Note: the PDK is modified. The flow below ran on ASAP7 with modified .lib files, in which the cells' delays, pin capacitances and power were randomly rescaled. The results are therefore not those of the original ASAP7. The other PDK files (.lef, .gds, wire RC) are unchanged.

## config.mk

```make
export PLATFORM = asap7
export DESIGN_NAME = pwm_ramp_controller_flat
export DESIGN_NICKNAME = d
export VERILOG_FILES = /design/src/rtl/pwm_ramp_controller_if.sv /design/src/rtl/pwm_ramp_controller.sv /design/src/flat_wrapper.sv
export SDC_FILE = /design/constraint.sdc
export NUM_CORES = 1
export LEC_CHECK = 0
export ABC_AREA = 1
export ABC_CLOCK_PERIOD_IN_PS = 840
export CORE_ASPECT_RATIO = 1.1
export CORE_MARGIN = 2.5
export CORE_UTILIZATION = 35
export CORNER = TC
export CTS_CLUSTER_SIZE = 14
export DETAILED_ROUTE_END_ITERATION = 7
export DONT_BUFFER_PORTS = 1
export SYNTH_ARGS = -nofsm -noshare
export SYNTH_HDL_FRONTEND = slang
export SYNTH_SLANG_ARGS = --single-unit
export TC_NLDM_LIB_FILES = /design/modified/asap7sc7p5t_AO_RVT_TT_nldm_211120.lib /design/modified/asap7sc7p5t_INVBUF_RVT_TT_nldm_220122.lib /design/modified/asap7sc7p5t_OA_RVT_TT_nldm_211120.lib /design/modified/asap7sc7p5t_SIMPLE_RVT_TT_nldm_211120.lib /design/modified/asap7sc7p5t_SEQ_RVT_TT_nldm_220123.lib
export TNS_END_PERCENT = 1
```

## constraint.sdc

```tcl
# times in ps, capacitances in fF
create_clock -name clk -period 840 [get_ports clk]
set_clock_uncertainty 10 [all_clocks]
set_input_delay 126 -clock clk [delete_from_list [all_inputs] [get_ports clk]]
set_output_delay 126 -clock clk [all_outputs]
set_load 0.5 [all_outputs]
```

## src/rtl/pwm_ramp_controller_if.sv

```systemverilog
// Control/status bundle between the register file, the ramp controller and the PWM.
// The master drives target/step/rate/enable and period_end; the slave returns duty and status.
interface pwm_ramp_controller_if #(
   parameter int unsigned WIDTH = 8,
   parameter int unsigned DIV_W = 8
);
   logic             enable;
   logic [WIDTH-1:0] target;
   logic             target_load;
   logic [3:0]       step;
   logic [DIV_W-1:0] rate_div;
   logic             period_end;
   logic [WIDTH-1:0] duty_out;
   logic             busy;
   logic             done;

   modport master (
      output enable, target, target_load, step, rate_div, period_end,
      input  duty_out, busy, done
   );

   modport slave (
      input  enable, target, target_load, step, rate_div, period_end,
      output duty_out, busy, done
   );
endinterface

```

## src/rtl/pwm_ramp_controller.sv

```systemverilog
// Walks the PWM duty cycle toward a loaded target in clamped steps, one step every
// rate_div+1 PWM periods, so duty only changes at period boundaries.
module pwm_ramp_controller #(
   parameter int unsigned WIDTH = 8,
   parameter int unsigned DIV_W = 8
) (
   input logic                   clk,
   input logic                   rst_n,
   pwm_ramp_controller_if.slave  ctrl_if
);
   localparam int unsigned EXT_W = WIDTH + 1;

   typedef enum logic [1:0] {IDLE = 2'd0, UP = 2'd1, DOWN = 2'd2} state_e;

   state_e             state_q,  state_d;
   logic [WIDTH-1:0]   duty_q,   duty_d;
   logic [WIDTH-1:0]   target_q, target_d;
   logic [DIV_W-1:0]   divcnt_q, divcnt_d;
   logic               busy_q,   busy_d;
   logic               done_q,   done_d;

   logic [EXT_W-1:0]   step_ext_c;
   logic [EXT_W-1:0]   sum_c;
   logic [EXT_W-1:0]   diff_c;
   logic [WIDTH-1:0]   stepped_c;

   // One extra bit keeps the add/subtract from wrapping before the clamp.
   always_comb begin
      step_ext_c = (ctrl_if.step == 4'd0) ? EXT_W'(1) : EXT_W'(ctrl_if.step);
      sum_c      = {1'b0, duty_q} + step_ext_c;
      diff_c     = {1'b0, duty_q} - step_ext_c;
      if (state_q == DOWN) begin
         stepped_c = (diff_c[WIDTH] || (diff_c[WIDTH-1:0] <= target_q)) ? target_q
                                                                        : diff_c[WIDTH-1:0];
      end else begin
         stepped_c = (sum_c >= {1'b0, target_q}) ? target_q : sum_c[WIDTH-1:0];
      end
   end

   always_comb begin
      state_d  = state_q;
      duty_d   = duty_q;
      target_d = target_q;
      divcnt_d = divcnt_q;
      done_d   = 1'b0;

      if (!ctrl_if.enable) begin
         state_d  = IDLE;
         divcnt_d = '0;
         if (ctrl_if.target_load) target_d = ctrl_if.target;
      end else if (ctrl_if.target_load) begin
         // Loads (including retargets mid-ramp) pick direction against the present duty.
         target_d = ctrl_if.target;
         divcnt_d = '0;
         if (ctrl_if.target > duty_q) begin
            state_d = UP;
         end else if (ctrl_if.target < duty_q) begin
            state_d = DOWN;
         end else begin
            state_d = IDLE;
            done_d  = 1'b1;
         end
      end else begin
         case (state_q)
            IDLE: begin
               divcnt_d = '0;
               // Resume after enable returns with a target still outstanding.
               if (target_q > duty_q)      state_d = UP;
               else if (target_q < duty_q) state_d = DOWN;
            end
            UP, DOWN: begin
               if (ctrl_if.period_end) begin
                  if (divcnt_q == ctrl_if.rate_div) begin
                     divcnt_d = '0;
                     duty_d   = stepped_c;
                     if (stepped_c == target_q) begin
                        state_d = IDLE;
                        done_d  = 1'b1;
                     end
                  end else begin
                     divcnt_d = divcnt_q + DIV_W'(1);
                  end
               end
            end
            default: state_d = IDLE;
         endcase
      end

      busy_d = (state_d != IDLE);
   end

   always_ff @(posedge clk or negedge rst_n) begin
      if (!rst_n) begin
         state_q  <= IDLE;
         duty_q   <= '0;
         target_q <= '0;
         divcnt_q <= '0;
         busy_q   <= 1'b0;
         done_q   <= 1'b0;
      end else begin
         state_q  <= state_d;
         duty_q   <= duty_d;
         target_q <= target_d;
         divcnt_q <= divcnt_d;
         busy_q   <= busy_d;
         done_q   <= done_d;
      end
   end

   assign ctrl_if.duty_out = duty_q;
   assign ctrl_if.busy     = busy_q;
   assign ctrl_if.done     = done_q;

endmodule

```

## src/flat_wrapper.sv

```systemverilog
// flat-port wrapper written by rule: the top's interface ports become plain ports
module pwm_ramp_controller_flat 
#(
   parameter int unsigned WIDTH = 8,
   parameter int unsigned DIV_W = 8
)
  (clk, rst_n, ctrl_if_enable, ctrl_if_target, ctrl_if_target_load, ctrl_if_step, ctrl_if_rate_div, ctrl_if_period_end, ctrl_if_duty_out, ctrl_if_busy, ctrl_if_done);
  pwm_ramp_controller_if #(.WIDTH(WIDTH), .DIV_W(DIV_W)) ctrl_if_i ();
  input logic clk;
  input logic rst_n;
  input wire logic [$bits(ctrl_if_i.enable)-1:0] ctrl_if_enable;
  input wire logic [$bits(ctrl_if_i.target)-1:0] ctrl_if_target;
  input wire logic [$bits(ctrl_if_i.target_load)-1:0] ctrl_if_target_load;
  input wire logic [$bits(ctrl_if_i.step)-1:0] ctrl_if_step;
  input wire logic [$bits(ctrl_if_i.rate_div)-1:0] ctrl_if_rate_div;
  input wire logic [$bits(ctrl_if_i.period_end)-1:0] ctrl_if_period_end;
  output wire logic [$bits(ctrl_if_i.duty_out)-1:0] ctrl_if_duty_out;
  output wire logic [$bits(ctrl_if_i.busy)-1:0] ctrl_if_busy;
  output wire logic [$bits(ctrl_if_i.done)-1:0] ctrl_if_done;
  assign ctrl_if_i.enable = ctrl_if_enable;
  assign ctrl_if_i.target = ctrl_if_target;
  assign ctrl_if_i.target_load = ctrl_if_target_load;
  assign ctrl_if_i.step = ctrl_if_step;
  assign ctrl_if_i.rate_div = ctrl_if_rate_div;
  assign ctrl_if_i.period_end = ctrl_if_period_end;
  assign ctrl_if_duty_out = ctrl_if_i.duty_out;
  assign ctrl_if_busy = ctrl_if_i.busy;
  assign ctrl_if_done = ctrl_if_i.done;
  pwm_ramp_controller #(.WIDTH(WIDTH), .DIV_W(DIV_W)) u_core (.clk(clk), .rst_n(rst_n), .ctrl_if(ctrl_if_i));
endmodule
```

## asap7_excerpts/config.mk

```make
# Some lines of asap7/config.mk
# The design's config.mk overrides what is set with ?=.
export DONT_USE_CELLS          = *x1p*_ASAP7* *xp*_ASAP7*
export DONT_USE_CELLS          += SDF* ICG*
export IO_PLACER_H             ?= M4
export IO_PLACER_V             ?= M5
export MIN_ROUTING_LAYER       ?= M2
export MIN_CLK_ROUTING_LAYER   ?= M4
export MAX_ROUTING_LAYER       ?= M7
```

## asap7_excerpts/tech.lef

```lef
# Some lines of asap7/lef/asap7_tech_1x_201209.lef
LAYER M2
  TYPE ROUTING ;
  DIRECTION HORIZONTAL ;
  WIDTH 0.018 ;
  PITCH 0.045 0.036 ;
END M2
LAYER M3
  TYPE ROUTING ;
  DIRECTION VERTICAL ;
  PITCH 0.036 ;
  WIDTH 0.018 ;
END M3
LAYER M4
  TYPE ROUTING ;
  DIRECTION HORIZONTAL ;
  PITCH 0.048 ;
  WIDTH 0.024 ;
END M4
LAYER M5
  TYPE ROUTING ;
  DIRECTION VERTICAL ;
  PITCH 0.048 ;
  WIDTH 0.024 ;
END M5
LAYER M6
  TYPE ROUTING ;
  DIRECTION HORIZONTAL ;
  PITCH 0.064 ;
  WIDTH 0.032 ;
END M6
LAYER M7
  TYPE ROUTING ;
  DIRECTION VERTICAL ;
  PITCH 0.064 ;
  WIDTH 0.032 ;
  TYPE ROUTING ;
  DIRECTION VERTICAL ;
END M7
# Some lines of asap7/lef/asap7sc7p5t_28_R_1x_220121a.lef
SITE asap7sc7p5t
  CLASS CORE ;
  SIZE 0.054 BY 0.270 ;
END asap7sc7p5t
```

## asap7_excerpts/setRC.tcl

```tcl
# Some lines of asap7/setRC.tcl
# kohm/um and fF/um, for estimates until the routed wires are extracted.
set_layer_rc -layer M2 -resistance 4.62311E-02 -capacitance 1.84542E-01
set_layer_rc -layer M3 -resistance 3.63251E-02 -capacitance 1.53955E-01
set_layer_rc -layer M4 -resistance 2.03083E-02 -capacitance 1.89434E-01
set_layer_rc -layer M5 -resistance 1.93005E-02 -capacitance 1.71593E-01
set_layer_rc -layer M6 -resistance 1.18619E-02 -capacitance 1.76146E-01
set_layer_rc -layer M7 -resistance 1.25311E-02 -capacitance 1.47030E-01
set_wire_rc -signal -resistance 3.23151E-02 -capacitance 1.73323E-01
set_wire_rc -clock -resistance 5.13971E-02 -capacitance 1.44549E-01
```

## asap7_excerpts/modified/cells.lib

```liberty
/* Modified .lib (not the original ASAP7 values) */
/* Excerpt of the modified library that the flow read. Cells: for some kinds of gate, the type with
   the most instances after synthesis of run 1. It also covers part of the worst setup path after
   synthesis of run 1. Delay tables are given for some arcs of that path, cut to the rows and
   columns near its slews and loads. Of an arc's conditions, only those that set its delay on the
   path are kept. Further tables are examples, with their first few index points only. All files
   have the units and conditions of the first. Everything else is left out. */
/* /design/modified/asap7sc7p5t_AO_RVT_TT_nldm_211120.lib (modified) */
library (asap7sc7p5t_AO_RVT_TT_nldm_211120) {
  delay_model : table_lookup;
  capacitive_load_unit (1,ff);
  leakage_power_unit : "1pW";
  time_unit : "1ps";
  voltage_unit : "1V";
  nom_voltage : 0.7;
  lu_table_template (delay_template_7x7_x1) {
    variable_1 : input_net_transition;
    variable_2 : total_output_net_capacitance;
  }
  power_lut_template (power_template_7x7_x1) {
    variable_1 : input_transition_time;
    variable_2 : total_output_net_capacitance;
  }
  cell (AOI21x1_ASAP7_75t_R) {
    area : 0.11664;
    leakage_power () {
      value : 179.012;
    }
    pin (Y) {
      direction : output;
      function : "(!A1 * !B) + (!A2 * !B)";
      timing () {
        related_pin : "B";
        timing_sense : negative_unate;
        timing_type : combinational;
        when : "(A1 * !A2)";
        cell_rise (delay_template_7x7_x1) {
          index_1 ("10, 20");
          index_2 ("0.72, 1.44, 2.88");
          values ( \
            "14.5751, 18.2282, 25.3106", \
            "18.4519, 22.2246, 29.2258" \
          );
        }
      }
      internal_power () {
        related_pin : "B";
        when : "(!A1 * !A2)";
        rise_power (power_template_7x7_x1) {
          index_1 ("5, 10");
          index_2 ("0.36, 0.72");
          values ( \
            "0.190243, 0.193203", \
            "0.185934, 0.189616" \
          );
        }
      }
    }
    pin (A1) {
      direction : input;
      capacitance : 1.20152;
      rise_capacitance : 1.18674;
      fall_capacitance : 1.20152;
    }
    pin (A2) {
      direction : input;
      capacitance : 1.04035;
      rise_capacitance : 1.04035;
      fall_capacitance : 1.03946;
    }
    pin (B) {
      direction : input;
      capacitance : 1.22512;
      rise_capacitance : 1.22512;
      fall_capacitance : 1.22299;
    }
  }
}
/* /design/modified/asap7sc7p5t_INVBUF_RVT_TT_nldm_220122.lib (modified) */
library (asap7sc7p5t_INVBUF_RVT_TT_nldm_211120) {
  lu_table_template (delay_template_7x7_x1) {
    variable_1 : input_net_transition;
    variable_2 : total_output_net_capacitance;
  }
  cell (BUFx3_ASAP7_75t_R) {
    area : 0.08748;
    leakage_power () {
      value : 202.59;
    }
    pin (Y) {
      direction : output;
      function : "A";
    }
    pin (A) {
      direction : input;
      capacitance : 0.509968;
      rise_capacitance : 0.509968;
      fall_capacitance : 0.509948;
    }
  }
  cell (BUFx6f_ASAP7_75t_R) {
    area : 0.1458;
    pin (Y) {
      direction : output;
      function : "A";
      timing () {
        related_pin : "A";
        timing_sense : positive_unate;
        timing_type : combinational;
        cell_rise (delay_template_7x7_x1) {
          index_1 ("5, 10");
          index_2 ("2.88, 5.76");
          values ( \
            "19.2425, 22.4146", \
            "21.5101, 24.6757" \
          );
        }
      }
    }
    pin (A) {
      direction : input;
      capacitance : 0.974325;
      rise_capacitance : 0.973369;
      fall_capacitance : 0.974325;
    }
  }
  cell (INVx1_ASAP7_75t_R) {
    area : 0.04374;
    leakage_power () {
      value : 58.8326;
    }
    pin (Y) {
      direction : output;
      function : "!A";
      timing () {
        related_pin : "A";
        timing_sense : negative_unate;
        timing_type : combinational;
        cell_rise (delay_template_7x7_x1) {
          index_1 ("20, 40");
          index_2 ("1.44, 2.88");
          values ( \
            "16.3374, 22.6461", \
            "22.1475, 30.2126" \
          );
        }
      }
    }
    pin (A) {
      direction : input;
      capacitance : 0.607529;
      rise_capacitance : 0.607529;
      fall_capacitance : 0.607254;
    }
  }
}
/* /design/modified/asap7sc7p5t_OA_RVT_TT_nldm_211120.lib (modified) */
library (asap7sc7p5t_OA_RVT_TT_nldm_211120) {
  lu_table_template (delay_template_7x7_x1) {
    variable_1 : input_net_transition;
    variable_2 : total_output_net_capacitance;
  }
  cell (OAI21x1_ASAP7_75t_R) {
    area : 0.11664;
    leakage_power () {
      value : 207.326;
    }
    pin (Y) {
      direction : output;
      function : "(!A1 * !A2) + (!B)";
      timing () {
        related_pin : "A2";
        timing_sense : negative_unate;
        timing_type : combinational;
        cell_fall (delay_template_7x7_x1) {
          index_1 ("10, 20, 40");
          index_2 ("0.72, 1.44, 2.88, 5.76, 11.52");
          values ( \
            "12.353, 15.1982, 20.8023, 31.8758, 53.9522", \
            "15.0108, 18.2224, 24.1007, 35.1733, 57.3257", \
            "18.9838, 22.8635, 29.6669, 41.7158, 63.7948" \
          );
        }
      }
    }
    pin (A1) {
      direction : input;
      capacitance : 1.10128;
      rise_capacitance : 1.10128;
      fall_capacitance : 1.08608;
    }
    pin (A2) {
      direction : input;
      capacitance : 0.942972;
      rise_capacitance : 0.942972;
      fall_capacitance : 0.942898;
    }
    pin (B) {
      direction : input;
      capacitance : 1.23818;
      rise_capacitance : 1.23606;
      fall_capacitance : 1.23818;
    }
  }
}
/* /design/modified/asap7sc7p5t_SIMPLE_RVT_TT_nldm_211120.lib (modified) */
library (asap7sc7p5t_SIMPLE_RVT_TT_nldm_211120) {
  lu_table_template (delay_template_7x7_x1) {
    variable_1 : input_net_transition;
    variable_2 : total_output_net_capacitance;
  }
  power_lut_template (power_template_7x7_x1) {
    variable_1 : input_transition_time;
    variable_2 : total_output_net_capacitance;
  }
  cell (AND2x2_ASAP7_75t_R) {
    area : 0.08748;
    leakage_power () {
      value : 113.837;
    }
    pin (Y) {
      direction : output;
      function : "(A * B)";
      timing () {
        related_pin : "A";
        timing_sense : positive_unate;
        timing_type : combinational;
        cell_rise (delay_template_7x7_x1) {
          index_1 ("5, 10, 20");
          index_2 ("1.44, 2.88, 5.76");
          values ( \
            "25.1156, 29.7469, 37.7934", \
            "26.6812, 31.2986, 39.376", \
            "29.665, 34.2744, 42.3313" \
          );
        }
      }
    }
    pin (A) {
      direction : input;
      capacitance : 0.512326;
      rise_capacitance : 0.512326;
      fall_capacitance : 0.498309;
    }
    pin (B) {
      direction : input;
      capacitance : 0.557901;
      rise_capacitance : 0.557586;
      fall_capacitance : 0.557901;
    }
  }
  cell (FAx1_ASAP7_75t_R) {
    area : 0.20412;
    leakage_power () {
      value : 229.164;
    }
    pin (CON) {
      direction : output;
      function : "(!A * !B) + (!A * !CI) + (!B * !CI)";
      timing () {
        related_pin : "CI";
        timing_sense : negative_unate;
        timing_type : combinational;
        when : "(A * !B)";
        cell_fall (delay_template_7x7_x1) {
          index_1 ("20, 40");
          index_2 ("0.72, 1.44, 2.88");
          values ( \
            "23.7955, 29.2309, 39.9295", \
            "30.7964, 37.3954, 48.0864" \
          );
        }
      }
    }
    pin (SN) {
      direction : output;
      function : "(A * B * !CI) + (A * !B * CI) + (!A * B * CI) + (!A * !B * !CI)";
    }
    pin (A) {
      direction : input;
      capacitance : 1.47984;
      rise_capacitance : 1.47686;
      fall_capacitance : 1.47984;
    }
    pin (B) {
      direction : input;
      capacitance : 1.61734;
      rise_capacitance : 1.61665;
      fall_capacitance : 1.61734;
    }
    pin (CI) {
      direction : input;
      capacitance : 1.21051;
      rise_capacitance : 1.20876;
      fall_capacitance : 1.21051;
    }
  }
  cell (NAND2x1_ASAP7_75t_R) {
    area : 0.08748;
    leakage_power () {
      value : 112.22;
    }
    pin (Y) {
      direction : output;
      function : "(!A) + (!B)";
      timing () {
        related_pin : "A";
        timing_sense : negative_unate;
        timing_type : combinational;
        cell_rise (delay_template_7x7_x1) {
          index_1 ("5, 10, 20");
          index_2 ("0.72, 1.44, 2.88");
          values ( \
            "14.2166, 18.2776, 26.1982", \
            "16.5667, 20.761, 28.6552", \
            "21.5785, 25.6937, 33.6857" \
          );
        }
      }
    }
    pin (A) {
      direction : input;
      capacitance : 1.02979;
      rise_capacitance : 1.02979;
      fall_capacitance : 0.99213;
    }
    pin (B) {
      direction : input;
      capacitance : 1.02994;
      rise_capacitance : 1.0284;
      fall_capacitance : 1.02994;
    }
  }
  cell (NOR2x1_ASAP7_75t_R) {
    area : 0.08748;
    leakage_power () {
      value : 77.139;
    }
    pin (Y) {
      direction : output;
      function : "(!A * !B)";
      timing () {
        related_pin : "B";
        timing_sense : negative_unate;
        timing_type : combinational;
        cell_fall (delay_template_7x7_x1) {
          index_1 ("20, 40");
          index_2 ("1.44, 2.88");
          values ( \
            "28.0364, 37.5486", \
            "36.9956, 49.5261" \
          );
        }
      }
    }
    pin (A) {
      direction : input;
      capacitance : 0.86117;
      rise_capacitance : 0.828819;
      fall_capacitance : 0.86117;
    }
    pin (B) {
      direction : input;
      capacitance : 0.874775;
      rise_capacitance : 0.874775;
      fall_capacitance : 0.872651;
    }
  }
  cell (OR2x2_ASAP7_75t_R) {
    area : 0.08748;
    leakage_power () {
      value : 190.736;
    }
    pin (Y) {
      direction : output;
      function : "(A) + (B)";
      timing () {
        related_pin : "A";
        timing_sense : positive_unate;
        timing_type : combinational;
        cell_rise (delay_template_7x7_x1) {
          index_1 ("5, 10");
          index_2 ("1.44, 2.88");
          values ( \
            "24.484, 28.9485", \
            "26.8186, 31.3042" \
          );
        }
      }
    }
    pin (A) {
      direction : input;
      capacitance : 0.521919;
      rise_capacitance : 0.510322;
      fall_capacitance : 0.521919;
    }
    pin (B) {
      direction : input;
      capacitance : 0.536387;
      rise_capacitance : 0.536387;
      fall_capacitance : 0.535146;
    }
  }
  cell (TIEHIx1_ASAP7_75t_R) {
    area : 0.04374;
    leakage_power () {
      value : 1.10481;
    }
    pin (H) {
      direction : output;
      function : "1";
    }
  }
  cell (XOR2x1_ASAP7_75t_R) {
    area : 0.17496;
    pin (Y) {
      direction : output;
      function : "(A * !B) + (!A * B)";
      timing () {
        related_pin : "A";
        timing_sense : positive_unate;
        timing_type : combinational;
        when : "!B";
        cell_fall (delay_template_7x7_x1) {
          index_1 ("40, 80, 160");
          index_2 ("1.44, 2.88, 5.76");
          values ( \
            "39.9484, 44.03, 50.7422", \
            "48.3238, 52.5997, 59.6472", \
            "60.4634, 65.0384, 72.4442" \
          );
        }
      }
    }
    pin (A) {
      direction : input;
      capacitance : 1.18482;
      rise_capacitance : 1.18482;
      fall_capacitance : 1.17217;
    }
    pin (B) {
      direction : input;
      capacitance : 1.18761;
      rise_capacitance : 1.18761;
      fall_capacitance : 1.15502;
    }
  }
  cell (XOR2x2_ASAP7_75t_R) {
    area : 0.16038;
    leakage_power () {
      value : 172.292;
    }
    pin (Y) {
      direction : output;
      function : "(A * !B) + (!A * B)";
      internal_power () {
        related_pin : "B";
        when : "!A";
        rise_power (power_template_7x7_x1) {
          index_1 ("5, 10");
          index_2 ("1.44, 2.88");
          values ( \
            "0.196078, 0.20221", \
            "0.193303, 0.199774" \
          );
        }
      }
    }
    pin (A) {
      direction : input;
      capacitance : 0.718253;
      rise_capacitance : 0.654535;
      fall_capacitance : 0.718253;
    }
    pin (B) {
      direction : input;
      capacitance : 0.758184;
      rise_capacitance : 0.758184;
      fall_capacitance : 0.752183;
    }
  }
}
/* /design/modified/asap7sc7p5t_SEQ_RVT_TT_nldm_220123.lib (modified) */
library (asap7sc7p5t_SEQ_RVT_TT_nldm_220123) {
  lu_table_template (delay_template_7x7) {
    variable_1 : input_net_transition;
    variable_2 : total_output_net_capacitance;
  }
  power_lut_template (passive_power_template_7x1) {
    variable_1 : input_transition_time;
  }
  cell (DFFASRHQNx1_ASAP7_75t_R) {
    area : 0.37908;
    leakage_power () {
      value : 271.242;
    }
    pin (QN) {
      direction : output;
      function : "IQN";
      timing () {
        related_pin : "CLK";
        timing_sense : non_unate;
        timing_type : rising_edge;
        cell_rise (delay_template_7x7) {
          index_1 ("5, 10, 20");
          index_2 ("0.72, 1.44, 2.88");
          values ( \
            "54.876, 60.4257, 69.5517", \
            "56.7214, 62.2693, 71.4015", \
            "60.3117, 65.8781, 75.0005" \
          );
        }
      }
    }
    pin (CLK) {
      direction : input;
      capacitance : 0.41198;
      rise_capacitance : 0.41198;
      fall_capacitance : 0.410375;
      internal_power () {
        when : "(!D * !RESETN * !SETN * !QN)";
        rise_power (passive_power_template_7x1) {
          index_1 ("5, 10");
          values ( \
            "0.272354, 0.26939" \
          );
        }
      }
    }
    pin (D) {
      direction : input;
      capacitance : 0.499894;
      rise_capacitance : 0.499894;
      fall_capacitance : 0.497292;
    }
    pin (RESETN) {
      direction : input;
      capacitance : 0.658413;
      rise_capacitance : 0.658413;
      fall_capacitance : 0.656218;
    }
    pin (SETN) {
      direction : input;
      capacitance : 0.960711;
      rise_capacitance : 0.958744;
      fall_capacitance : 0.960711;
    }
    ff (IQN,IQNN) {
      clear : "!SETN";
      clocked_on : "CLK";
      next_state : "!D";
      preset : "!RESETN";
    }
  }
}
```

Results with the modified .lib:
# After elaboration in Yosys (flattened, before gate mapping)
# Cells that the tools add are included.
# totals
out_inout_bits	10
elab_cells	56
reg_bits	28
# classes
add_sub_neg	3
eq_ne	6
bitwise_logic	1
reduce_logical	7
n_lt_le_gt_ge	6
n_mux	27
# op_table
op	count
8-bit 2-to-1 mux	7
2-bit 2-to-1 mux	9
8-bit equality test	2
8-bit greater-than comparator	2
8-bit < comparator	2
8-bit case mux with 2 select lines	1
8-bit by 9-bit adder with 9-bit output	1
9-bit by 8-bit greater-or-equal comparator with 1-bit output	1
8-bit by 9-bit subtractor with 9-bit output	1
8-bit by 1-bit adder with 8-bit output (second input constant)	1
8-bit less-or-equal comparator	1
1-bit 2-to-1 mux	8
5-bit AND reduction	1
4-bit zero test	1
4-bit 2-to-1 mux	1
4-bit by 1-bit != test with 1-bit output (second input constant)	1
4-bit != test (second input constant)	1
2-bit case mux with 2 select lines	1
2-bit by 1-bit equality test with 1-bit output (second input constant)	1
2-bit equality test (second input constant)	1
2-bit zero test	1
2-bit AND reduction	1
2-bit nonzero test	1
2-bit OR reduction	1
2 further kinds	2

# Depth between registers and ports, before layout
# Gate-level depths: netlist of run 1.
# depth
ltp_word	15
ltp_mapped	26
mapped_depth_nobuf	25

# Least setup slack after synthesis of run 1
# Ideal clock, no wire load.
# synth_timing
path_kind	input to register
from	in ctrl_if_step[2]
to	reg u_core.busy_q, in the netlist u_core.ctrl_if.busy
n_path_buf	2
stages	26
slack_ps	-66.8
arrival_time_ps	866.4
setup_time_ps	30.4
cell_sequence	BUFx6f -> INVx1 -> AO31x2 -> NAND2x1 -> FAx1 -> INVx1 -> NOR2x1 -> OAI21x1 -> NOR2x1 -> NAND2x1 -> INVx1 -> FAx1 -> AOI21x1 -> AND2x2 -> NAND2x1 -> OAI21x1 -> BUFx2 -> AO21x1 -> AOI21x1 -> AOI21x1 -> XOR2x1 -> NAND2x2 -> NOR2x2 -> AOI21x1 -> OAI21x1 -> NAND2x2
# synth_via
elab_chain_cells	15
elab_cells_between_ends	18
# synth_lines
element	line	source
start: declaration	flat_wrapper.sv:14	input wire logic [$bits(ctrl_if_i.step)-1:0] ctrl_if_step;
4-bit zero test	pwm_ramp_controller.sv:29	step_ext_c = (ctrl_if.step == 4'd0) ? EXT_W'(1) : EXT_W'(ctrl_if.step);
4-bit 2-to-1 mux *	pwm_ramp_controller.sv:29	
8-bit by 9-bit subtractor with 9-bit output	pwm_ramp_controller.sv:31	diff_c = {1'b0, duty_q} - step_ext_c;
8-bit less-or-equal comparator	pwm_ramp_controller.sv:33	stepped_c = (diff_c[WIDTH] || (diff_c[WIDTH-1:0] <= target_q)) ? target_q
1-bit logical OR	pwm_ramp_controller.sv:33	
8-bit 2-to-1 mux	pwm_ramp_controller.sv:33	
8-bit 2-to-1 mux *	pwm_ramp_controller.sv:32	if (state_q == DOWN) begin
8-bit equality test *	pwm_ramp_controller.sv:76	if (stepped_c == target_q) begin
2-bit 2-to-1 mux *	pwm_ramp_controller.sv:76	
2-bit 2-to-1 mux *	pwm_ramp_controller.sv:73	if (divcnt_q == ctrl_if.rate_div) begin
2-bit 2-to-1 mux *	pwm_ramp_controller.sv:72	if (ctrl_if.period_end) begin
2-bit case mux with 2 select lines *	pwm_ramp_controller.sv:64	case (state_q)
2-bit 2-to-1 mux *	pwm_ramp_controller.sv:51	end else if (ctrl_if.target_load) begin
2-bit 2-to-1 mux *	pwm_ramp_controller.sv:47	if (!ctrl_if.enable) begin
2-bit nonzero test *	pwm_ramp_controller.sv:89	busy_d = (state_d != IDLE);
via u_core.busy_d	pwm_ramp_controller.sv:19	logic busy_q, busy_d;
end signal: assignment	pwm_ramp_controller.sv:105	busy_q <= busy_d;
end: declaration	pwm_ramp_controller.sv:19	
# The timed path passes the listed nets; every way through them passes the cells marked *.
# A chain may end at the register's enable or synchronous reset.

# Worst setup path after layout of run 1
# layout_timing
from	reg u_core.duty_q[2], in the netlist u_core.ctrl_if.duty_out[2]
to	reg u_core.busy_q, in the netlist u_core.ctrl_if.busy
# layout_via
elab_chain_cells	13
elab_cells_between_ends	24
# layout_lines
element	line	source
start: declaration	pwm_ramp_controller.sv:16	logic [WIDTH-1:0] duty_q, duty_d;
start signal: assignment	pwm_ramp_controller.sv:102	duty_q <= duty_d;
8-bit by 9-bit subtractor with 9-bit output	pwm_ramp_controller.sv:31	
8-bit less-or-equal comparator	pwm_ramp_controller.sv:33	
1-bit logical OR	pwm_ramp_controller.sv:33	
8-bit 2-to-1 mux	pwm_ramp_controller.sv:33	
8-bit 2-to-1 mux	pwm_ramp_controller.sv:32	
8-bit equality test	pwm_ramp_controller.sv:76	
2-bit 2-to-1 mux	pwm_ramp_controller.sv:76	
2-bit 2-to-1 mux	pwm_ramp_controller.sv:73	
2-bit 2-to-1 mux	pwm_ramp_controller.sv:72	
2-bit case mux with 2 select lines	pwm_ramp_controller.sv:64	
2-bit 2-to-1 mux *	pwm_ramp_controller.sv:51	
2-bit 2-to-1 mux *	pwm_ramp_controller.sv:47	
2-bit nonzero test *	pwm_ramp_controller.sv:89	
via u_core.busy_d	pwm_ramp_controller.sv:19	
# Marked as above.

# Cells and area after synthesis of run 1, for the excerpt's cell types
# synth_cell_usage
cell_type	count	total_area_um2
INVx1	71	3.106
NAND2x1	41	3.587
AOI21x1	38	4.432
AND2x2	38	3.324
XOR2x2	33	5.293
DFFASRHQNx1	28	10.614
OAI21x1	23	2.683
NOR2x1	19	1.662
BUFx3	8	0.700
OR2x2	7	0.612
FAx1	3	0.612
XOR2x1	2	0.350
BUFx6f	2	0.292
TIEHIx1	1	0.044
other types (25)	134	14.799
all cells	448	52.109

# Slew, load and delay along the worst setup path after synthesis of run 1
# Ideal clock, no wire load.
# synth_launch
path_kind	input to register
input_arrival_ps	126.0
# synth_arcs
cell_type	arc	edge_in_out	input_slew_ps	output_load_fF	arc_delay_ps
BUFx6f	A->Y	rise->rise	0.0	4.36	18.6
INVx1	A->Y	rise->fall	14.1	1.67	13.1
AO31x2	A2->Y	fall->fall	15.5	2.63	30.4
NAND2x1	B->Y	fall->rise	16.5	1.21	19.8
FAx1	CI->CON	rise->fall	33.4	0.61	27.5
INVx1	A->Y	fall->rise	35.3	1.59	21.6
NOR2x1	A->Y	rise->fall	24.9	0.94	29.6
OAI21x1	A2->Y	fall->rise	30.5	1.53	26.7
NOR2x1	B->Y	rise->fall	32.7	1.75	36.2
NAND2x1	B->Y	fall->rise	38.0	2.21	35.3
INVx1	A->Y	rise->fall	40.3	1.21	17.6
FAx1	CI->SN	fall->rise	19.1	1.23	60.0
(+2 left out)	-	-	-	-	-
NAND2x1	A->Y	fall->rise	11.7	0.94	18.7
OAI21x1	A2->Y	rise->fall	21.6	1.04	16.8
BUFx2	A->Y	fall->fall	21.6	8.66	49.1
AO21x1	A1->Y	fall->fall	43.5	1.22	40.6
AOI21x1	B->Y	fall->rise	17.3	1.23	20.0
AOI21x1	B->Y	rise->fall	29.5	3.40	26.7
XOR2x1	A->Y	fall->fall	40.3	1.92	41.4
NAND2x2	A->Y	fall->rise	31.3	1.76	26.9
NOR2x2	B->Y	rise->fall	27.3	2.40	29.3
AOI21x1	A1->Y	fall->rise	39.2	0.94	21.5
OAI21x1	A2->Y	rise->fall	30.1	3.29	28.6
NAND2x2	B->Y	fall->rise	37.7	0.50	19.9
# synth_path_end
arrival_time_ps	866.4
required_time_ps	799.6
slack_ps	-66.8

Results with the modified .lib:
==> results of run 1 <==
worst register-to-register path: cells and delay by family (launching register included):
kind / cells / stage delay [ps]
buf+inv: 2 / 53
simple gates: 9 / 255
fa+ha+maj: 1 / 68
compound gates: 7 / 194
xor+xnor: 2 / 110
flops: 1 / 91
flip-flops by register name, summed over array words and instances (netlist names):
name,cells
u_core.ctrl_if.busy,1
u_core.target_q,8
u_core.ctrl_if.done,1
u_core.ctrl_if.duty_out,8
u_core.state_q,2
u_core.divcnt_q,8
per-stage QoR:
stage                     power (W)  instance area [µm²]  cells
after global routing       0.000113                 58.3    594
after floorplan           0.0000834                 53.4    475
after CTS                  0.000109                 58.0    590
after detailed placement  0.0000930                 57.7    587
final                      0.000108                 58.3    594
after global placement    0.0000925                 57.7    587
layer usage:
layer | vias to the layer above | GRT usage (%) | routed length (µm)
M1 | 1516 | - | -
M2 | 2156 | 10.1 | 441
M3 | 182 | 11.4 | 667
M4 | 34 | 1.98 | 123
M5 | 0 | 0.902 | 33
M6 | 0 | 0 | 0
M7 | - | 0 | 0
cells by family after synthesis:
logic type | after synthesis | synth area share (%)
xor gates and xnor gates | 37 | 11.4
adders and majority gates | 6 | 1.93
other | 1 | 0.0839
DFF | 28 | 20.4
buffers and inverters | 97 | 10.5
AOI/OAI and AO/OA | 136 | 29.8
and+or+nand+nor | 143 | 25.9
timing repair:
| item | 4_1_cts | 5_1_grt |
|---|---|---|
| hold buffers | 0 | 0 |
| setup buffers | 0 | 4 |
| resized for setup | 0 | 0 |
| endpoints found under the setup margin | 0 | 3 |
cell type report:
class                           instances  area share, %
Clock buffer                            3          0.525
Inverter                               78           6.20
Multi-Input combinational cell        322           61.6
Sequential cell                        28           18.2
Tap cell                               92           4.60
Tie cell                               28           2.10
Timing Repair Buffer                   43           6.75
worst max-delay path by stage:
stage | startpoint | endpoint | slack (ps) | depth (start not counted)
after floorplan | ctrl_if_step[2] | u_core.ctrl_if.busy | -54 | 26
after global placement | ctrl_if_step[2] | u_core.ctrl_if.busy | -25 | 25
after detailed placement | ctrl_if_step[2] | u_core.ctrl_if.busy | -40 | 25
after CTS | u_core.ctrl_if.duty_out[3] | u_core.ctrl_if.busy | 26 | 23
after global routing | u_core.ctrl_if.duty_out[1] | u_core.ctrl_if.busy | 1 | 22
final | u_core.ctrl_if.duty_out[2] | u_core.ctrl_if.busy | 43 | 21
power groups by stage:
stage / combinational [W] / clock [W] / sequential (W)
global route: 0.0000631 / 0.0000178 / 0.0000324
finish: 0.0000601 / 0.0000161 / 0.0000322
CTS: 0.0000599 / 0.0000168 / 0.0000323
global placement: 0.0000592 / 0 / 0.0000332
floorplan: 0.0000530 / 0 / 0.0000304
detailed placement: 0.0000597 / 0 / 0.0000333
placed cells by master (no fill, tap or decap):
| master | instances |
|---|---|
| AO221x1 | 2 |
| NAND2x2 | 6 |
| NOR2x1 | 19 |
| AO31x2 | 2 |
| XOR2x2 | 33 |
| OA22x2 | 2 |
| XNOR2x2 | 2 |
| AND2x2 | 38 |
| BUFx6f | 3 |
| OA211x2 | 4 |
| INVx2 | 5 |
| OR3x1 | 4 |
| TIEHIx1 | 28 |
| AO21x1 | 31 |
| OR2x2 | 7 |
| AO22x1 | 4 |
| INVx1 | 71 |
| BUFx4 | 3 |
| AOI211x1 | 5 |
| FAx1 | 3 |
| BUFx3 | 40 |
| XOR2x1 | 2 |
| AND4x1 | 4 |
| DFFASRHQNx1 | 28 |
| AOI21x1 | 38 |
| AND2x4 | 1 |
| OA21x2 | 20 |
| NAND3x1 | 4 |
| AND3x1 | 15 |
| NOR2x2 | 3 |
| AOI22x1 | 5 |
| OAI21x1 | 23 |
| INVx3 | 1 |
| MAJx2 | 3 |
| NAND2x1 | 41 |
| AND5x1 | 1 |
| INVx8 | 1 |
==> flow_metrics.env, run 1 <==
export IMPL_fp_dieH_um=17.8
export IMPL_r2r_slack_ps=43
export IMPL_reg2reg_depth=21
export IMPL_cp_max_fo=10
export IMPL_track_usage_pct=5.09
export IMPL_crit_chain="XOR2x2 > NOR2x1 > OAI21x1 > NOR2x1 > NAND2x1 > INVx1 > FAx1 > AOI21x1 > AND2x2 > NAND2x1 > OAI21x1 > BUFx6f > AND2x2 > NOR2x1 > AOI21x1 > XOR2x2 > NAND2x1 > AOI211x1 > AOI21x1 > OAI21x1 > NAND2x2"
export IMPL_firstDrtPassIters=4
export IMPL_route_detailed_wl_per_inst_um=2.13
export IMPL_rr_startpoint="u_core.ctrl_if.duty_out[2]"
export IMPL_tightest_slew_ps=147
export IMPL_swShare_pct=44.1
export IMPL_fmax_ghz=1.26
export IMPL_grt_pass1_wl_mm=1.95
export IMPL_diodes=0
export IMPL_via_per_inst=6.55
export IMPL_grt_max_degree=29
export IMPL_coreArea_um2=144
export IMPL_crit_family="simple AND/OR/NAND/NOR gates"
export IMPL_syn2layout_area_growth_pct=11.9
export IMPL_ys_top_cells_by_count="INVx1, NAND2x1, AND2x2, AOI21x1, XOR2x2"
export IMPL_rows=46
export IMPL_outcome="finished, final reports clean"
export IMPL_numPortBuffers=0
export IMPL_cts_sinks=28
export IMPL_final_layout_size_suffix_gt1_share_pct=34.7
export IMPL_insertion_delay_ps=75
export IMPL_cts_path_max_buffers=2
export IMPL_dieArea_um2=296
export IMPL_synth_async_sr_flop_share_pct=100
export IMPL_yosysSeqAreaShare_pct=20.4
export IMPL_drc=0
export IMPL_cts_tree="built"
export IMPL_synth_cell_types=39
export IMPL_power_frac_comb_pct=55.4
export IMPL_p_leak_nw=51.4
export IMPL_drt_initial_drc_count=29
export IMPL_hold_class="in2async"
export IMPL_pre_cts_ws_ps=-40.1
export IMPL_critPathLaunchType="flop"
export IMPL_cp_end_kind="flop"
export IMPL_ant_nets=0
export IMPL_rsz0062_at_grt="false"
export IMPL_r2r_end="u_core.ctrl_if.busy"
export IMPL_dp_hpwl_mm=1.07
export IMPL_overflow=0
export IMPL_path_buf_inv=2
export IMPL_ys_seq_elements=28
export IMPL_cp_required_ps=886
export IMPL_place_congestion=0.574
export IMPL_grt_pass1_vias=3685
export IMPL_relSlewSlack_pct=54.0
export IMPL_synth_most_common_cell="INVx1"
export IMPL_switchingPower_w=0.0000478
export IMPL_hold_viol_final=0
export IMPL_peakVddDrop_mv=0.590
export IMPL_ys_top_cells_by_area="DFFASRHQNx1, XOR2x2, AOI21x1"
export IMPL_cts_made_buffers=3
export IMPL_maxCapViolCount=0
export IMPL_syn_area_um2=52.1
export IMPL_critPathKind="reg2reg"
export IMPL_cpMaxStageDelayCell="DFFASRHQNx1"
export IMPL_start_util_pct=36.3
export IMPL_p_int_w=0.0000606
export IMPL_whs_ps=7.63
export IMPL_ys_flop_type="DFFASRHQNx1"
export IMPL_setup_violations=0
export IMPL_finalWorstSetupSlack_ps=43.4
export IMPL_ioPinCount=35
export IMPL_seqPwrFrac_pct=29.7
export IMPL_path_clk_slew_ps=40
export IMPL_fin_crit_sh_pct=94.8
export IMPL_synth_top_area_cell="DFFASRHQNx1"
export IMPL_htree_levels=1
export IMPL_root_buffer="BUFx4"
export IMPL_dieWidth_um=16.6
export IMPL_seqCellArea_um2=10.6
export IMPL_clkPwrFrac_pct=14.9
export IMPL_yosys_warnings=1
export IMPL_synthCells=448
export IMPL_p_per_area_mw_per_mm2=1860
export IMPL_synth_top_area_share_pct=20.4
export IMPL_wl_mm=1.27
export IMPL_finalMaxSlewViolations=0
export IMPL_worstPathArrival_ps=842
export IMPL_setup_tns_final_ps=0
export IMPL_postLayoutCoreUtil_pct=40.6
export IMPL_layout_nets=532
export IMPL_multi_input_area_um2=36.0
export IMPL_fill_cells=756
export IMPL_vias=3888
export IMPL_cpPeakStageDelay_ps=91
export IMPL_syn_area_per_cell_um2=0.116
export IMPL_period_needed_ps=797
Power figures use the tool's default switching activity.
==> run 2, diff against run 1 <==
- BUFFER_PORTS_ARGS: default -> -buffer_cell BUFx2_ASAP7_75t_R
- DONT_BUFFER_PORTS: 1 -> default
- RECOVER_POWER: default -> 100
Results with the modified .lib:
==> run 2 against run 1 <==
Setup slack worse by 19 ps. Global-route usage hardly changed. Sequential share of layout area is 1.2 points lower. Clock-buffer cell count is 1 higher. Core utilization is 3.0 points higher.
==> flow_metrics.env, run 2 (synthesis results as in run 1) <==
export IMPL_p_per_area_mw_per_mm2=1850
export IMPL_cts_made_buffers=3
export IMPL_root_buffer="BUFx4"
export IMPL_wl_m3_um=657
export IMPL_cp_end_kind="flop"
export IMPL_place_congestion=0.567
export IMPL_fmax_ghz=1.23
export IMPL_crit_family="simple AND/OR/NAND/NOR gates"
export IMPL_hold_class="in2async"
export IMPL_coreArea_um2=144
export IMPL_grt_pass1_wl_mm=1.94
export IMPL_diodes=0
export IMPL_seqCellArea_um2=10.6
export IMPL_htree_levels=1
export IMPL_rr_startpoint="u_core.ctrl_if.duty_out[3]"
export IMPL_layout_nets=586
export IMPL_worstPathArrival_ps=859
export IMPL_drc=0
export IMPL_maxCapViolCount=0
export IMPL_grt_pass1_vias=3845
export IMPL_r2r_end="u_core.ctrl_if.busy"
export IMPL_final_cells=649
export IMPL_wl_mm=1.26
export IMPL_power_w=0.000116
export IMPL_critPathLaunchType="primary input"
export IMPL_track_usage_pct=5.05
export IMPL_tightest_slew_ps=151
export IMPL_cts_path_max_buffers=2
export IMPL_drt_initial_drc_count=50
export IMPL_insertion_delay_ps=74
export IMPL_syn2layout_area_growth_pct=20.1
export IMPL_fill_cells=780
export IMPL_grt_max_degree=29
export IMPL_hold_viol_final=0
export IMPL_ioPinCount=35
export IMPL_cpPeakStageDelay_ps=68
export IMPL_route_detailed_wl_per_inst_um=1.94
export IMPL_critPathKind="in2reg"
export IMPL_finalMaxSlewViolations=0
export IMPL_m4_length_um=105
export IMPL_peakVddDrop_mv=0.655
export IMPL_dieWidth_um=16.6
export IMPL_final_common_cell="INVx1"
export IMPL_cts_sinks=28
export IMPL_fp_dieH_um=17.8
export IMPL_rsz0062_at_grt="false"
export IMPL_r2r_slack_ps=29
export IMPL_dp_cells=640
export IMPL_vias=4099
export IMPL_cts_tree="built"
export IMPL_overflow=0
export IMPL_wl_m2_um=459
export IMPL_crit_start="ctrl_if_step[2]"
export IMPL_dieArea_um2=296
export IMPL_reg2reg_depth=21
export IMPL_p_leak_nw=56.5
export IMPL_crit_top_cell="OAI21x1"
export IMPL_dp_hpwl_mm=1.07
export IMPL_cp_max_fo=10
export IMPL_rows=46
export IMPL_final_layout_size_suffix_gt1_share_pct=40.9
export IMPL_numPortBuffers=34
export IMPL_fin_crit_sh_pct=97.1
export IMPL_relSlewSlack_pct=52.8
export IMPL_path_clk_slew_ps=38
export IMPL_mostFrequentLayoutCells="INVx1, BUFx3, NAND2x1, BUFx2"
export IMPL_firstDrtPassIters=4
export IMPL_cp_required_ps=883
export IMPL_multi_input_area_um2=36.0
export IMPL_start_util_pct=36.3
export IMPL_cpMaxStageDelayCell="FAx1"
export IMPL_outcome="finished, final reports clean"
export IMPL_ant_nets=0
export IMPL_via_per_inst=6.32
export IMPL_period_needed_ps=816
export IMPL_path_buf_inv=5
export IMPL_setup_violations=0
==> run 2: worst max-delay path by stage <==
stage | cells past startpoint | slack, ps | end
4_1_cts | 19 | 3 | u_core.ctrl_if.busy
2_1_floorplan | 26 | -54 | u_core.ctrl_if.busy
6_report | 26 | 24 | u_core.ctrl_if.busy
5_1_grt | 26 | 0.7 | u_core.ctrl_if.busy
3_5_place_dp | 26 | -66 | u_core.ctrl_if.busy
3_3_place_gp | 26 | -52 | u_core.ctrl_if.busy
==> run 2: worst register-to-register path: stages (launching register included) <==
cell         delay [ps]
DFFASRHQNx1          74
BUFx2                44
INVx8                13
NAND2x2              19
NAND2x2              33
AND2x4               34
AOI211x1             65
XOR2x2               70
XOR2x1               32
NOR2x2               43
NAND3x1              46
NAND2x1              35
NAND2x2              39
BUFx3                34
AOI21x1              13
AOI21x1              26
XOR2x2               38
NAND2x1              18
AOI211x1             24
AOI21x1              27
OAI21x1              31
NAND2x2              22
==> run 2: timing repair <==
item / in CTS / in global routing
setup endpoints to repair: 0 / 4
setup buffers: 0 / 5
gates resized for setup: 0 / 1
hold buffers: 0 / 0
==> run 2: cell type report <==
type	instances	area share (%)
multi-input combinational	322	57.5
sequential	28	17.0
timing repair buffer	97	12.9
inverter	78	5.73
tap	92	4.29
tie	28	1.96
clock buffer	4	0.675
==> run 2: power by group <==
group          leakage [nW]  switching, W  internal [W]
Combinational          51.9     0.0000356     0.0000296
Clock                 0.490     0.0000116    0.00000694
Sequential             4.11    0.00000396     0.0000284
==> run 2: per-layer routing <==
layer | global-route usage [%] | up-vias | part of all wire [%]
M1 | - | 1627 | -
M2 | 10.2 | 2276 | 37
M3 | 11.2 | 163 | 52
M4 | 1.74 | 31 | 8.4
M5 | 1.13 | 2 | 2.8
M6 | 0 | 0 | 0
M7 | 0 | - | 0
==> run 2: metrics by stage <==
step	hold WS, ps	TNS (ps)	utilization (%)	cell area [µm²]	setup WS (ps)
6_report	64.2	0	43.6	62.6	24.4
5_1_grt	68.2	0	43.6	62.6	0.721
4_1_cts	66.3	0	43.3	62.2	2.81
3_5_place_dp	80.0	-210	43.0	61.8	-65.7
3_3_place_gp	79.7	-161	43.0	61.8	-51.7
2_1_floorplan	74.6	-156	-	53.4	-53.6
==> run 3, diff against run 2 <==
- CORE_MARGIN: 2.5 -> default
- CTS_CLUSTER_SIZE: 14 -> 8
Results with the modified .lib:
==> run 3 against run 2 <==
Global-route usage rose by 2.6 points. Die area fell by 32%. Routed wire length fell by 3.8%. Sequential share of layout area fell by 0.16 points. Clock-buffer cell count fell by 1. Final cell count rose by 0.46%. Fmax fell by 0.79%. Largest cell class unchanged. First-iteration DRC count fell by 40%.
==> flow_metrics.env, run 3 (synthesis results as in run 1) <==
export IMPL_outcome="finished, final reports clean"
export IMPL_overflow=0
export IMPL_postLayoutCoreUtil_pct=43.1
export IMPL_diodes=0
export IMPL_coreArea_um2=147
export IMPL_period_needed_ps=822
export IMPL_wl_m2_um=446
export IMPL_cp_max_fo=4
export IMPL_setup_tns_final_ps=0
export IMPL_worstPathArrival_ps=865
export IMPL_p_per_area_mw_per_mm2=1830
export IMPL_mostFrequentLayoutCells="INVx1, BUFx3, NAND2x1"
export IMPL_hold_class="in2async"
export IMPL_grt_max_degree=29
export IMPL_path_buf_inv=5
export IMPL_layout_nets=588
export IMPL_syn2layout_area_growth_pct=21.3
export IMPL_cpMaxStageDelayCell="FAx1"
export IMPL_seqCellArea_um2=10.6
export IMPL_cts_path_max_buffers=2
export IMPL_dp_hpwl_mm=1.04
export IMPL_m4_length_um=74
export IMPL_critPathLaunchType="primary input"
export IMPL_grt_pass1_vias=3978
export IMPL_maxCapViolCount=0
export IMPL_via_per_inst=6.17
export IMPL_cts_tree="built"
export IMPL_grt_pass1_wl_mm=1.93
export IMPL_multi_input_area_um2=36.1
export IMPL_root_buffer="BUFx4"
export IMPL_place_congestion=0.552
export IMPL_drt_initial_drc_count=30
export IMPL_cp_num_cells=26
export IMPL_dieArea_um2=202
export IMPL_path_clk_slew_ps=34
export IMPL_relSlewSlack_pct=53.1
export IMPL_peakVddDrop_mv=0.617
export IMPL_crit_family="compound AO/OA/AOI/OAI gates"
export IMPL_fp_dieH_um=14.8
export IMPL_cpPeakStageDelay_ps=65
export IMPL_power_w=0.000116
export IMPL_critPathKind="in2reg"
export IMPL_crit_top_cell="OAI21x1"
export IMPL_cp_end_kind="flop"
export IMPL_fmax_ghz=1.22
export IMPL_finalMaxSlewViolations=0
export IMPL_dieWidth_um=13.6
export IMPL_final_common_cell="INVx1"
export IMPL_cp_required_ps=883
export IMPL_vias=4021
export IMPL_track_usage_pct=7.61
export IMPL_wl_m3_um=671
export IMPL_rows=47
export IMPL_numPortBuffers=34
export IMPL_insertion_delay_ps=73
export IMPL_setup_violations=0
export IMPL_cts_sinks=28
export IMPL_start_util_pct=35.5
export IMPL_ant_nets=0
export IMPL_htree_levels=1
export IMPL_tightest_slew_ps=150
export IMPL_rsz0062_at_grt="true"
export IMPL_drc=0
export IMPL_p_leak_nw=57.6
export IMPL_reg2reg_depth=21
export IMPL_ioPinCount=35
export IMPL_route_detailed_wl_per_inst_um=1.85
export IMPL_final_layout_size_suffix_gt1_share_pct=41.8
export IMPL_firstDrtPassIters=3
export IMPL_fin_crit_sh_pct=97.9
export IMPL_fill_cells=774
export IMPL_hold_viol_final=0
export IMPL_cts_made_buffers=3
export IMPL_wl_mm=1.21
run 3: final cells by class:
| type | instances | area share [%] |
|---|---|---|
| multi-input cells | 322 | 57.1 |
| flip-flops and latches | 28 | 16.8 |
| repair buffers | 99 | 13.6 |
| inverters | 78 | 5.81 |
| well taps | 94 | 4.34 |
| tie cells | 28 | 1.94 |
| clock buffers | 3 | 0.484 |
run 3: layer usage:
layer | GRT usage [%] | vias up | share of wire, %
M3 | 17.6 | 149 | 56
M2 | 16.2 | 2221 | 37
M6 | 0 | 0 | 0
M5 | 1.13 | 0 | 1.4
M1 | - | 1630 | -
M7 | 0 | - | 0
M4 | 1.39 | 21 | 6.1
run 3: worst paths after layout:
kind,from,endpoint,slack (ps)
worst min register to register,u_core.divcnt_q[2],u_core.divcnt_q[2],78
max in group asynchronous,rst_n,u_core.ctrl_if.duty_out[7],724
worst max-delay path,ctrl_if_step[2],u_core.ctrl_if.busy,18
worst min-delay path,rst_n,u_core.divcnt_q[5],67
min in group clk,u_core.divcnt_q[2],u_core.divcnt_q[2],78
worst max register to register,u_core.ctrl_if.duty_out[2],u_core.ctrl_if.busy,20
run 3: power by group:
part / switching [W] / internal, W / total (W)
Clock: 0.0000107 / 0.00000524 / 0.0000160
Combinational: 0.0000359 / 0.0000311 / 0.0000671
Sequential: 0.00000411 / 0.0000284 / 0.0000325
run 3: worst reg2reg max path, stage by stage, from the launching register on:
cell	delay (ps)
DFFASRHQNx1	99
XOR2x2	68
NOR2x1	38
OAI21x1	34
NOR2x1	39
NAND2x1	29
INVx1	18
FAx1	65
AOI21x1	32
AND2x2	32
NAND2x1	15
OAI21x1	33
BUFx3	40
AO21x1	25
AO21x1	26
OAI21x1	21
XOR2x2	43
NAND2x2	24
NOR2x2	31
AOI21x1	25
OAI21x1	32
NAND2x2	22
run 3: stage by stage:
step	hold WS, ps	worst slack, ps	cell area [µm²]	instances
floorplan	74.6	-53.6	53.4	475
global placement	78.9	-64.9	62.1	645
detailed placement	78.8	-73.3	62.1	645
CTS	69.3	1.34	62.4	648
global route	69.8	-17.2	63.2	652
finish	67.1	17.9	63.2	652
run 3: repair_timing:
action / in CTS / in global routing
endpoints found under the hold margin: 0 / 0
hold buffers: 0 / 0
gates resized for setup: 0 / 16
setup buffers: 0 / 4
setup endpoints to repair: 0 / 4
